$ cat src/rtl/ped_track_if.sv
// ped_track_if: sample stream and pedestal control bundle.
// The master side drives the ADC samples and controls; the slave side returns the results.
interface ped_track_if #(
    parameter int ABITS = 12
);
    logic [ABITS-1:0] adc_data;
    logic             invert;
    logic             start;
    logic [ABITS-1:0] reject_thr;
    logic [15:0]      data;
    logic [ABITS-1:0] ped;
    logic             ped_valid;
    logic             busy;
    logic             done;
    logic [7:0]       reject_cnt;

    modport master (
        output adc_data, invert, start, reject_thr,
        input  data, ped, ped_valid, busy, done, reject_cnt
    );

    modport slave (
        input  adc_data, invert, start, reject_thr,
        output data, ped, ped_valid, busy, done, reject_cnt
    );
endinterface

$ cat src/rtl/ped_track.sv
// ped_track: measures the pedestal by averaging 2^AVGLOG samples and outputs baseline-subtracted samples.
// Defining PED_AUTO_EN adds an internal start every PERIOD cycles.
module ped_track #(
    parameter int          ABITS  = 12,
    parameter int          AVGLOG = 4,
    parameter logic [15:0] PERIOD = 16'd50000
) (
    input  logic      adcclk,
    input  logic      reset,
    ped_track_if.slave bus
);
    typedef enum logic [1:0] {IDLE, ACCUM, UPDATE} state_t;

    localparam int AW = ABITS + AVGLOG;
    localparam logic [AVGLOG-1:0] CNT_ONE = 1;

    state_t            state_q;
    logic [AW-1:0]     acc_q;
    logic [AVGLOG-1:0] cnt_q;
    logic [ABITS-1:0]  ped_q;
    logic              ped_valid_q;
    logic              busy_q;
    logic              done_q;
    logic [7:0]        rej_q;
    logic [ABITS-1:0]  adc_q;
    logic [15:0]       data_q;
    logic [15:0]       data_d;
    logic [ABITS:0]    sub;
    logic [ABITS-1:0]  absd;
    logic [AW-1:0]     adc_ext;
    logic              auto_start;
    logic              start_any;

`ifdef PED_AUTO_EN
    logic [15:0] per_q;

    // Free-running period counter; fires once every PERIOD cycles
    always_ff @(posedge adcclk) begin
        if (reset || auto_start) per_q <= 16'd0;
        else                     per_q <= per_q + 16'd1;
    end

    assign auto_start = (per_q == PERIOD - 16'd1);
`else
    // PERIOD has no effect when automatic starts are not built in
    assign auto_start = (PERIOD == 16'd0) & 1'b0;
`endif

    assign start_any = bus.start | auto_start;
    assign adc_ext   = {{AVGLOG{1'b0}}, bus.adc_data};
    assign absd      = (bus.adc_data >= ped_q) ? bus.adc_data - ped_q
                                               : ped_q - bus.adc_data;

    // Measurement FSM: accumulate, reject outliers, then load the pedestal
    always_ff @(posedge adcclk) begin
        if (reset) begin
            state_q     <= IDLE;
            acc_q       <= '0;
            cnt_q       <= '0;
            ped_q       <= '0;
            ped_valid_q <= 1'b0;
            busy_q      <= 1'b0;
            done_q      <= 1'b0;
            rej_q       <= 8'd0;
        end else begin
            done_q <= 1'b0;
            unique case (state_q)
                IDLE: begin
                    if (start_any) begin
                        state_q <= ACCUM;
                        busy_q  <= 1'b1;
                        acc_q   <= '0;
                        cnt_q   <= '0;
                    end
                end
                ACCUM: begin
                    if (ped_valid_q && (absd > bus.reject_thr)) begin
                        acc_q <= '0;
                        cnt_q <= '0;
                        if (rej_q != 8'hFF) rej_q <= rej_q + 8'd1;
                    end else begin
                        acc_q <= acc_q + adc_ext;
                        cnt_q <= cnt_q + CNT_ONE;
                        if (&cnt_q) state_q <= UPDATE;
                    end
                end
                UPDATE: begin
                    ped_q       <= acc_q[AW-1:AVGLOG];
                    ped_valid_q <= 1'b1;
                    done_q      <= 1'b1;
                    busy_q      <= 1'b0;
                    state_q     <= IDLE;
                end
                default: state_q <= IDLE;
            endcase
        end
    end

    // Signed difference against the current pedestal, direction chosen by invert
    always_comb begin
        sub = '0;
        if (bus.invert) sub = {1'b0, ped_q} - {1'b0, adc_q};
        else            sub = {1'b0, adc_q} - {1'b0, ped_q};
        data_d = {{(15 - ABITS){sub[ABITS]}}, sub};
    end

    // Two-stage sample path: capture the ADC word, then register the difference
    always_ff @(posedge adcclk) begin
        if (reset) begin
            adc_q  <= '0;
            data_q <= 16'd0;
        end else begin
            adc_q  <= bus.adc_data;
            data_q <= data_d;
        end
    end

    assign bus.data       = data_q;
    assign bus.ped        = ped_q;
    assign bus.ped_valid  = ped_valid_q;
    assign bus.busy       = busy_q;
    assign bus.done       = done_q;
    assign bus.reject_cnt = rej_q;
endmodule
$ cat src/flat_wrapper.sv
// flat-port wrapper written by rule: the top's interface ports become plain ports
module ped_track_flat 
#(
    parameter int          ABITS  = 12,
    parameter int          AVGLOG = 4,
    parameter logic [15:0] PERIOD = 16'd50000
)
  (adcclk, reset, bus_adc_data, bus_invert, bus_start, bus_reject_thr, bus_data, bus_ped, bus_ped_valid, bus_busy, bus_done, bus_reject_cnt);
  ped_track_if #(.ABITS(ABITS)) bus_i ();
  input  logic adcclk;
  input  logic reset;
  input wire logic [$bits(bus_i.adc_data)-1:0] bus_adc_data;
  input wire logic [$bits(bus_i.invert)-1:0] bus_invert;
  input wire logic [$bits(bus_i.start)-1:0] bus_start;
  input wire logic [$bits(bus_i.reject_thr)-1:0] bus_reject_thr;
  output wire logic [$bits(bus_i.data)-1:0] bus_data;
  output wire logic [$bits(bus_i.ped)-1:0] bus_ped;
  output wire logic [$bits(bus_i.ped_valid)-1:0] bus_ped_valid;
  output wire logic [$bits(bus_i.busy)-1:0] bus_busy;
  output wire logic [$bits(bus_i.done)-1:0] bus_done;
  output wire logic [$bits(bus_i.reject_cnt)-1:0] bus_reject_cnt;
  assign bus_i.adc_data = bus_adc_data;
  assign bus_i.invert = bus_invert;
  assign bus_i.start = bus_start;
  assign bus_i.reject_thr = bus_reject_thr;
  assign bus_data = bus_i.data;
  assign bus_ped = bus_i.ped;
  assign bus_ped_valid = bus_i.ped_valid;
  assign bus_busy = bus_i.busy;
  assign bus_done = bus_i.done;
  assign bus_reject_cnt = bus_i.reject_cnt;
  ped_track #(.ABITS(ABITS), .AVGLOG(AVGLOG), .PERIOD(PERIOD)) u_core (.adcclk(adcclk), .reset(reset), .bus(bus_i));
endmodule
$ cat config.mk
export PLATFORM = asap7
export DESIGN_NAME = ped_track_flat
export DESIGN_NICKNAME = d
export VERILOG_FILES = /design/src/rtl/ped_track_if.sv /design/src/rtl/ped_track.sv /design/src/flat_wrapper.sv
export SDC_FILE = /design/constraint.sdc
export NUM_CORES = 1
export LEC_CHECK = 0
export BUFFER_PORTS_ARGS = -buffer_cell BUFx2_ASAP7_75t_R
export CAP_MARGIN = 5
export CORE_MARGIN = 1.5
export CORE_UTILIZATION = 45
export CORNER = TC
export CTS_BUF_LIST = BUFx8_ASAP7_75t_R
export CTS_CLUSTER_SIZE = 28
export DETAILED_ROUTE_END_ITERATION = 12
export GPL_ROUTABILITY_DRIVEN = 0
export PLACE_DENSITY = 0.65
export REMOVE_ABC_BUFFERS = 1
export SLEW_MARGIN = 15
export SYNTH_ARGS = -nofsm -noshare
export SYNTH_HDL_FRONTEND = slang
export SYNTH_SLANG_ARGS = --single-unit
$ cat constraint.sdc
# times in ps, capacitances in fF
create_clock -name adcclk -period 770 [get_ports adcclk]
set_input_delay 154 -clock adcclk [delete_from_list [all_inputs] [get_ports adcclk]]
set_output_delay 154 -clock adcclk [all_outputs]
set_load 5 [all_outputs]
==> results of run 1 <==
[cell type report]
class,count,area [um2],area share
Clock buffer,11,1.92,0.0198
Clock inverter,5,0.306,0.00315
Multi-Input combinational cell,524,62.4,0.642
Timing Repair Buffer,71,5.25,0.0540
Inverter,88,3.85,0.0396
Tap cell,104,3.03,0.0312
Sequential cell,70,20.4,0.210
[metal layers]
layer / vias to the layer above / track usage
M1: 2614 / -
M2: 3682 / 0.169
M3: 276 / 0.159
M4: 47 / 0.0189
M5: 0 / 0.0144
M6: 0 / 0
M7: - / 0
[final timing paths]
check	start	to	slack (ps)	depth (start not counted)
max reg2reg	u_core.bus.ped[9]	u_core.acc_q[9]	130	13
max	bus_adc_data[8]	u_core.acc_q[9]	109	14
min reg2reg	u_core.acc_q[11]	u_core.bus.ped[7]	53	1
min	u_core.acc_q[11]	u_core.bus.ped[7]	53	1
[state kept, by name, indices dropped and copies added, names as in the netlist]
signal and count:
u_core.cnt_q 4, u_core.bus.reject_cnt 8, u_core.bus.ped_valid 1, u_core.acc_q 16, u_core.state_q 2, u_core.bus.done 1
u_core.bus.data 13, u_core.bus.ped 12, u_core.bus.busy 1, u_core.adc_q 12
[per-stage QoR]
| stage | util | instance area (um2) | std cells | power [mW] | hold WS (ps) |
|---|---|---|---|---|---|
| 3_3_place_gp | 0.476 | 95.0 | 857 | 0.207 | 52.1 |
| 5_1_grt | 0.487 | 97.2 | 873 | 0.305 | 55.1 |
| 6_report | 0.487 | 97.2 | 873 | 0.297 | 53.3 |
| 3_5_place_dp | 0.476 | 95.0 | 857 | 0.209 | 52.6 |
| 2_1_floorplan | - | 86.7 | 682 | 0.192 | 51.2 |
| 4_1_cts | 0.487 | 97.2 | 873 | 0.298 | 53.1 |
[placed cells by master (no fill, tap or decap), drive strengths merged, types with 9 or more instances in the layout]
master / n
XOR2: 23
INV: 93
OR2: 17
XNOR2: 41
OA211: 32
AO21: 33
DFFHQN: 70
AND2: 55
AOI211: 9
AOI21: 17
OR3: 37
OAI22: 15
MAJ: 28
OA21: 21
NAND2: 32
AO32: 10
NOR2: 12
AND3: 44
OR4: 13
AND4: 13
BUF: 82
OAI21: 23
[critical path, stage by stage]
cell	delay, ps
BUFx2	31
XOR2x2	60
AOI21x1	22
AO221x2	46
AO31x2	41
OA211x2	49
AOI211x1	24
XNOR2x2	35
NOR3x2	19
OA211x2	43
OA221x2	46
NAND2x1	16
OA211x2	59
AND3x4	40
[logic make-up (layout without fill, tap and decap cells)]
family	count (synthesis)	count (layout)	share of synthesized area
AOI/OAI and AO/OA	196	196	0.277
xor gates and xnor gates	64	64	0.113
and+or+nand+nor	233	233	0.247
DFF	70	70	0.224
adders and majority gates	31	31	0.0476
buffers and inverters	135	175	0.0915
[where the power goes]
group / internal (mW) / total, mW / leakage [nW] / switching (mW)
Clock: 0.0502 / 0.0914 / 2.91 / 0.0413
Sequential: 0.114 / 0.120 / 15.6 / 0.00527
Combinational: 0.0424 / 0.0857 / 65.5 / 0.0432
Total: 0.207 / 0.297 / 84.1 / 0.0897
==> run_results.csv, run 1 <==
group,metric,value,unit
placement,portBuffers,66,
clock_tree,inserted_clock_buffers,9,
drt,avgRoutedWirePerCell,2.15,um
synth,yosysMostFrequentCell,"INVx1",
job,cap_viol_max_count,0,
drt,dr_wl_m3,981,um
sta,clock.fmax,1510,MHz
synth,synth.cell_area,91.2,um2
sta,max-slew-margin-rel,0.435,
drt,dr_wl_m4,114,um
drt,m2Wirelength,739,um
clock_tree,clkTransAtPathRegs,15,ps
synth,synth_top_cells_by_area,"DFFHQNx1 (22%), XNOR2x2 (6.5%), AND2x2 (5.0%), INVx1 (4.2%), OA211x2 (4.1%)",
critical_path,worst-setup-path-type,"input pin to flip-flop",
drt,dr.pass1.iters,3,
synth,yosys-top-cells-count,"INVx1 (88), DFFHQNx1 (70), AND2x2 (52)",
synth,synth_cells,729,
sta,tightest_slew,181,ps
sta,setup_violations,0,
critical_path,cp.arrival,701,ps
drt,top_layer,"M5",
synth,synth_area_leader_cell,"DFFHQNx1",
drt,antenna_left,0,
power_and_ir_drop,power_per_cell_area,3050,nW/um2
sta,period_needed,661,ps
placement,preCtsSetupSlack,55.0,ps
synth,synth_warnings,1,
synth,synth_register_bits,70,
clock_tree,cts-htree-levels,3,
die,die-height,17.2,um
final_layout,layout.filler_cells,1023,
drt,routed_wirelength,1870,um
clock_tree,clk-insertion-delay-late,55,ps
sta,rsz0062_at_grt,"no",
clock_tree,cts_repair_resize_count,0,
die,io_pins,67,
synth,ys_async_sr_fraction,0,
worst_hold_path,hold_path.class,"flip-flop to flip-flop",
drt,route.detailed.drc,0,
sta,timing_hold_violations_final,0,
sta,finClkSkew,3.65,ps
clock_tree,tritoncts_clock_tree,"done",
sta,final.setup.worst_slack,109,ps
grt,grt_overflow,0,
die,initial_utilization,0.457,
die,dieArea,297,um2
synth,ys_seq_area_frac,0.224,
sta,final_tns_setup,0,ps
drt,detailroute.via_count,6619,
clock_tree,clock_sinks,70,
die,design.core.area,199,um2
grt,track_usage,0.0751,
run_status,outcome,"completed",
grt,grt_max_degree,42,
sta,report.final.slew_viol_count,0,
die,fp.dieW,17.2,um
power_and_ir_drop,vdd.ir_drop.worst,0.00115,V
critical_path,critical_path_required,810,ps
final_layout,area_grow_syn2layout,6.60,%
clock_tree,ctsHoldBuffers,0,
critical_path,type_of_element_capturing_the_critical_path,"flip-flop",
clock_tree,clock_tree.root_cell,"BUFx8",
synth,ys_dominant_reg_cell,"DFFHQNx1",
final_layout,n_antenna_cell,0,
die,placementRows,52,
placement,post-dp-hpwl,1460,um
final_layout,nets,795,
sta,final_min_period_over_clock_period,0.858,
clock_tree,clock_tree.buffer_depth,2,
power_and_ir_drop,power_leakage,84.1,nW
synth,synthDominantCellAreaShare,0.224,
critical_path,cp-start-kind,"input pin",
drt,post_dr_vias_cell,7.58,
final_layout,final_layout_size_suffix_gt1_frac,0.436,
clock_tree,cts_setup_buffers,0,
drt,initialDrtViolationCount,182,
grt,grt_first_pass_wirelength,3000,um
grt,grt_pass1_vias,6194,
synth,synth.lib_cells_used.distinct,51,
critical_path,critical_path.max_fanout,15,
synth,avgSynthCellArea,0.125,um2
(Power assumes the default switching activity.)
==> run 2, diff against run 1 <==
--- a/config.mk
+++ b/config.mk
@@ -14,6 +14,7 @@
 export CTS_CLUSTER_SIZE = 28
 export DETAILED_ROUTE_END_ITERATION = 12
 export GPL_ROUTABILITY_DRIVEN = 0
+export MAX_ROUTING_LAYER = M5
 export PLACE_DENSITY = 0.65
 export REMOVE_ABC_BUFFERS = 1
 export SLEW_MARGIN = 15
==> run 2 against run 1 <==
  * First-iteration DRC count shrank 21%
  * Count of clock-buffer cells in the layout down 2
  * Worst hold slack got worse by 0.40 ps
  * Register-to-register slack got worse by 4 ps
  * Critical endpoint is now u_core.acc_q[10]
  * Total power down 1.8%
  * Flip-flop and latch count stayed put
==> run_results.csv, run 2 (same netlist as run 1, synthesis figures left out) <==
group,metric,value,unit
critical_path,worst-setup-path-type,"input pin to flip-flop",
die,io_pins,67,
drt,post_dr_vias_cell,7.63,
clock_tree,inserted_clock_buffers,9,
placement,placed_area,95.0,um2
die,initial_utilization,0.457,
sta,clock.fmax,1510,MHz
sta,period_needed,664,ps
critical_path,crit_family,"compound AO/OA/AOI/OAI gates",
sta,tightest_slew,180,ps
clock_tree,clk-insertion-delay-late,55,ps
sta,max-slew-margin-rel,0.438,
final_layout,n_antenna_cell,0,
run_status,outcome,"completed",
final_layout,final_layout_size_suffix_gt1_frac,0.437,
drt,avgRoutedWirePerCell,2.13,um
clock_tree,clock_tree.root_cell,"BUFx8",
clock_tree,cts_setup_buffers,0,
clock_tree,clock_sinks,70,
final_layout,post-route-cell-area,97.0,um2
clock_tree,clkTransAtPathRegs,16,ps
drt,m2Wirelength,738,um
final_layout,largest_reg_flops,16,
critical_path,cp-start-kind,"input pin",
power_and_ir_drop,power_per_cell_area,3000,nW/um2
final_layout,mostFrequentLayoutCell,"INVx1",
final_layout,mostFrequentLayoutCells,"INVx1 (89), DFFHQNx1 (70), BUFx2 (66)",
power_and_ir_drop,power_leakage,83.8,nW
sta,final_min_period_over_clock_period,0.862,
critical_path,critical_path_slowest_stage_cell,"XOR2x2",
drt,dr_wl_m4,106,um
final_layout,area_grow_syn2layout,6.43,%
sta,report.final.slew_viol_count,0,
clock_tree,tritoncts_clock_tree,"done",
drt,initialDrtViolationCount,143,
die,placementRows,52,
drt,detailroute.via_count,6662,
sta,timing_hold_violations_final,0,
critical_path,number_of_stages_on_the_worst_setup_path,14,
clock_tree,ctsHoldBuffers,0,
power_and_ir_drop,vdd.ir_drop.worst,0.00127,V
drt,routed_wirelength,1860,um
final_layout,layout.filler_cells,1019,
grt,grt_overflow,0,
critical_path,type_of_element_capturing_the_critical_path,"flip-flop",
critical_path,critPathMostFrequentCell,"OA211x2",
drt,antenna_left,0,
sta,final_tns_setup,0,ps
sta,finClkSkew,3.23,ps
clock_tree,cts_repair_resize_count,0,
job,cap_viol_max_count,0,
critical_path,critical-path-max-stage-delay,60,ps
final_layout,nets,795,
grt,grt_pass1_vias,6272,
worst_hold_path,worstHoldPathCells,1,
grt,grt_max_degree,42,
clock_tree,clock_tree.buffer_depth,2,
sta,rsz0062_at_grt,"no",
critical_path,critical_path_required,811,ps
clock_tree,cts-htree-levels,3,
grt,grt_first_pass_wirelength,2980,um
drt,route.detailed.drc,0,
grt,track_usage,0.0973,
die,design.core.area,199,um2
sta,setup_violations,0,
placement,post-dp-hpwl,1450,um
final_layout,register_name_with_the_most_flops,"u_core.acc_q",
critical_path,critical_path.cell_chain,"BUFx2, XOR2x2, AOI21x1, AO221x2, AO31x2, OA211x2, AOI211x1, XNOR2x2, NOR3x2, OA211x2, OA221x2, NAND2x1, OA211x2, AND3x4",
critical_path,critical_path.max_fanout,15,
critical_path,cp.buffers_inverters,1,
critical_path,r2r_cells,13,
die,dieArea,297,um2
critical_path,cp.arrival,704,ps
die,die-height,17.2,um
worst_hold_path,hold_path.class,"flip-flop to flip-flop",
drt,top_layer,"M5",
die,fp.dieW,17.2,um
drt,dr.pass1.iters,4,
drt,dr_wl_m3,953,um
placement,portBuffers,66,
## run 2: cell types whose count changed in the layout (fill, tap and decap cells not counted)
cell,before,now
BUFx8,11,9
INVx1,90,89
INVx2,1,3
INVx3,1,0
INVx4,1,2
INVx5,0,1
## run 2: power breakdown
group	switching [mW]	leakage, nW	internal [mW]
Clock	0.0432	2.66	0.0429
Sequential	0.00525	15.6	0.114
Combinational	0.0433	65.5	0.0424
Total	0.0917	83.8	0.200
## run 2: worst paths after layout
check | startpoint | end | slack [ps]
setup / recovery | bus_adc_data[8] | u_core.acc_q[10] | 106
hold / removal | u_core.acc_q[11] | u_core.bus.ped[7] | 53
setup reg to reg | u_core.bus.ped[9] | u_core.acc_q[10] | 127
hold reg to reg | u_core.acc_q[11] | u_core.bus.ped[7] | 53
## run 2: final cells by class
| cell class | instances | area [um2] | area share |
|---|---|---|---|
| clock buffers | 9 | 1.57 | 0.0162 |
| clock inverters | 7 | 0.496 | 0.00511 |
| inverters | 88 | 3.85 | 0.0397 |
| multi-input cells | 524 | 62.4 | 0.643 |
| flip-flops and latches | 70 | 20.4 | 0.210 |
| well taps | 104 | 3.03 | 0.0312 |
| repair buffers | 71 | 5.25 | 0.0541 |
## run 2: metal layers
| metal | vias to the layer above | global-route usage |
|---|---|---|
| M1 | 2615 | - |
| M2 | 3682 | 0.166 |
| M3 | 306 | 0.158 |
| M4 | 59 | 0.0172 |
| M5 | 0 | 0.0202 |
| M6 | 0 | - |
| M7 | - | - |
## run 2: per-stage QoR
| step | instances | hold slack [ps] | utilization | setup slack [ps] | power (mW) |
|---|---|---|---|---|---|
| 4_1_cts | 873 | 53.0 | 0.487 | 115 | 0.293 |
| 5_1_grt | 873 | 53.9 | 0.487 | 95.6 | 0.300 |
| 3_3_place_gp | 857 | 52.1 | 0.476 | 65.2 | 0.207 |
| 3_5_place_dp | 857 | 52.7 | 0.476 | 53.9 | 0.209 |
| 2_1_floorplan | 682 | 51.2 | - | 142 | 0.192 |
| 6_report | 873 | 52.9 | 0.487 | 106 | 0.291 |
==> run 3, diff against run 2 <==
--- a/config.mk
+++ b/config.mk
@@ -16,6 +16,7 @@
 export GPL_ROUTABILITY_DRIVEN = 0
 export MAX_ROUTING_LAYER = M5
 export PLACE_DENSITY = 0.65
+export RECOVER_POWER = 100
 export REMOVE_ABC_BUFFERS = 1
 export SLEW_MARGIN = 15
 export SYNTH_ARGS = -nofsm -noshare
==> run 3 against run 2 <==
  * Non-clock buffer count is the same
  * Total power shrank 0.21%
  * Critical path depth is the same
  * Clock power is essentially flat
  * Clock skew shrank 0.19 ps
  * Global-route usage is the same
  * Design area shrank 0.21%
  * Cell count is the same
  * Worst hold slack is essentially flat
  * Critical path type unchanged
  * Sequential share of layout area is essentially flat
==> run_results.csv, run 3 (same netlist as run 1, synthesis figures left out) <==
group,metric,value,unit
critical_path,worst_setup_path_endpoint,"u_core.acc_q[9]",
power_and_ir_drop,power_leakage,83.5,nW
sta,tightest_slew,179,ps
grt,grt_first_pass_wirelength,2980,um
clock_tree,cts_setup_buffers,0,
drt,initialDrtViolationCount,132,
die,initial_utilization,0.457,
run_status,outcome,"completed",
sta,timing_hold_violations_final,0,
clock_tree,clock_sinks,70,
clock_tree,clock_tree.buffer_depth,2,
clock_tree,inserted_clock_buffers,9,
critical_path,worst-setup-path-type,"input pin to flip-flop",
grt,track_usage,0.0973,
power_and_ir_drop,pwr-share-seq,0.411,
die,design.core.area,199,um2
die,die-height,17.2,um
final_layout,finish.utilization,0.486,
power_and_ir_drop,power_per_cell_area,3000,nW/um2
drt,routed_wirelength,1860,um
drt,dr_wl_m3,949,um
critical_path,critical_path_slowest_stage_cell,"XOR2x2",
power_and_ir_drop,power_frac_clock,0.296,
final_layout,largest_reg_flops,16,
final_layout,nets,795,
clock_tree,ctsHoldBuffers,0,
critical_path,startpoint,"bus_adc_data[8]",
drt,post_dr_vias_cell,7.55,
power_and_ir_drop,p_comb_frac,0.293,
drt,dr_wl_m4,99,um
clock_tree,tritoncts_clock_tree,"done",
clock_tree,clock_tree.root_cell,"BUFx8",
grt,grt_max_degree,42,
placement,post-dp-hpwl,1450,um
critical_path,cp-start-kind,"input pin",
die,fp.dieW,17.2,um
power_and_ir_drop,net-switching-power,0.0913,mW
final_layout,mostFrequentLayoutCell,"INVx1",
grt,gr-max-usage-layer,"M2",
drt,dr.pass1.iters,4,
critical_path,regToRegSetupSlack,121,ps
sta,clock.fmax,1490,MHz
die,placementRows,52,
sta,final_tns_setup,0,ps
power_and_ir_drop,vdd.ir_drop.worst,0.00127,V
final_layout,mostFrequentLayoutCells,"INVx1 (89), BUFx2 (70), DFFHQNx1 (70)",
sta,final_min_period_over_clock_period,0.873,
critical_path,critical_path.cell_chain,"BUFx2, XOR2x2, AOI21x1, AO221x1, AO31x2, OA211x2, AOI211x1, XNOR2x2, NOR3x1, OA211x2, OA221x2, NAND2x1, OA211x2, AND3x4",
sta,period_needed,672,ps
clock_tree,cts-htree-levels,3,
grt,groute.layer.m2.usage,0.166,
die,io_pins,67,
critical_path,r2r_cells,13,
drt,m2Wirelength,750,um
critical_path,critical_path.max_fanout,15,
drt,route.detailed.drc,0,
sta,report.final.slew_viol_count,0,
critical_path,worstReg2RegStart,"u_core.bus.ped[9]",
critical_path,critical-path-max-stage-delay,60,ps
grt,grt_pass1_vias,6272,
sta,rsz0062_at_grt,"no",
grt,m3_usage,0.158,
sta,setup_violations,0,
critical_path,type_of_element_capturing_the_critical_path,"flip-flop",
critical_path,cp.arrival,713,ps
critical_path,critPathMostFrequentCell,"OA211x2",
drt,antenna_left,0,
die,dieArea,297,um2
sta,max-slew-margin-rel,0.442,
final_layout,n_antenna_cell,0,
worst_hold_path,hold_path.class,"flip-flop to flip-flop",
grt,grt_overflow,0,
clock_tree,clkTransAtPathRegs,16,ps
critical_path,crit-reg2reg-capture,"u_core.acc_q[9]",
clock_tree,cts_repair_resize_count,0,
final_layout,area_grow_syn2layout,6.20,%
power_and_ir_drop,cell_internal_pwr,0.199,mW
drt,detailroute.via_count,6593,
critical_path,critical_path_required,811,ps
final_layout,final_layout_size_suffix_gt1_frac,0.434,
job,cap_viol_max_count,0,
sta,worst_hold_slack,52.9,ps
final_layout,register_name_with_the_most_flops,"u_core.acc_q",
placement,portBuffers,66,
clock_tree,clk-insertion-delay-late,55,ps
drt,avgRoutedWirePerCell,2.13,um
power_and_ir_drop,sw_frac_of_total,0.314,
grt,gr-usage-m4,0.0172,
sta,finClkSkew,3.04,ps
## run 3: changes by cell type in the layout (fill, tap and decap cells not counted)
cell / before / now
AO221x1: 5 / 6
BUFx3: 5 / 1
AO221x2: 3 / 2
BUFx2: 66 / 70
NOR3x2: 1 / 0
NOR3x1: 2 / 3
## run 3: worst max-delay path: cells and delay by family
kind | cells | cell delay, ps
AO/OA/AOI/OAI | 8 | 341
XOR/XNOR | 2 | 93
buffers and inverters | 1 | 30
AND/OR/NAND/NOR | 3 | 80
## run 3: power by group through the flow
stage / Clock (mW) / Combinational, mW / Sequential (mW)
2_1_floorplan: 0 / 0.0698 / 0.122
3_3_place_gp: 0 / 0.0845 / 0.123
3_5_place_dp: 0 / 0.0856 / 0.123
4_1_cts: 0.0873 / 0.0859 / 0.120
5_1_grt: 0.0908 / 0.0889 / 0.120
6_report: 0.0860 / 0.0853 / 0.120
## run 3: metrics by stage
stage / area, um2 / worst slack [ps] / cells / power [mW]
after floorplan: 86.7 / 142 / 682 / 0.192
after global placement: 95.0 / 65.2 / 857 / 0.207
after detailed placement: 95.0 / 53.9 / 857 / 0.209
after CTS: 97.0 / 115 / 873 / 0.293
after global routing: 96.8 / 85.1 / 873 / 0.299
final: 96.8 / 97.9 / 873 / 0.291
## run 3: cell type report
| type | instances | area (um2) |
|---|---|---|
| Clock inverter | 7 | 0.496 |
| Sequential cell | 70 | 20.4 |
| Multi-Input combinational cell | 524 | 62.3 |
| Inverter | 88 | 3.85 |
| Timing Repair Buffer | 71 | 5.19 |
| Fill cell | 1025 | 103 |
| Tap cell | 104 | 3.03 |
| Clock buffer | 9 | 1.57 |
## run 3: routing by layer
metal,vias to the layer above,part of all wire
M7,-,0
M5,0,0.031
M3,270,0.51
M1,2617,-
M4,47,0.053
M6,0,0
M2,3659,0.40
## run 3: worst min path at each step
stage	startpoint	depth (start not counted)	end
floorplan	u_core.acc_q[11]	1	u_core.bus.ped[7]
global placement	u_core.acc_q[11]	1	u_core.bus.ped[7]
detailed placement	u_core.acc_q[11]	1	u_core.bus.ped[7]
CTS	u_core.acc_q[11]	1	u_core.bus.ped[7]
global route	u_core.acc_q[11]	1	u_core.bus.ped[7]
finish	u_core.acc_q[11]	1	u_core.bus.ped[7]
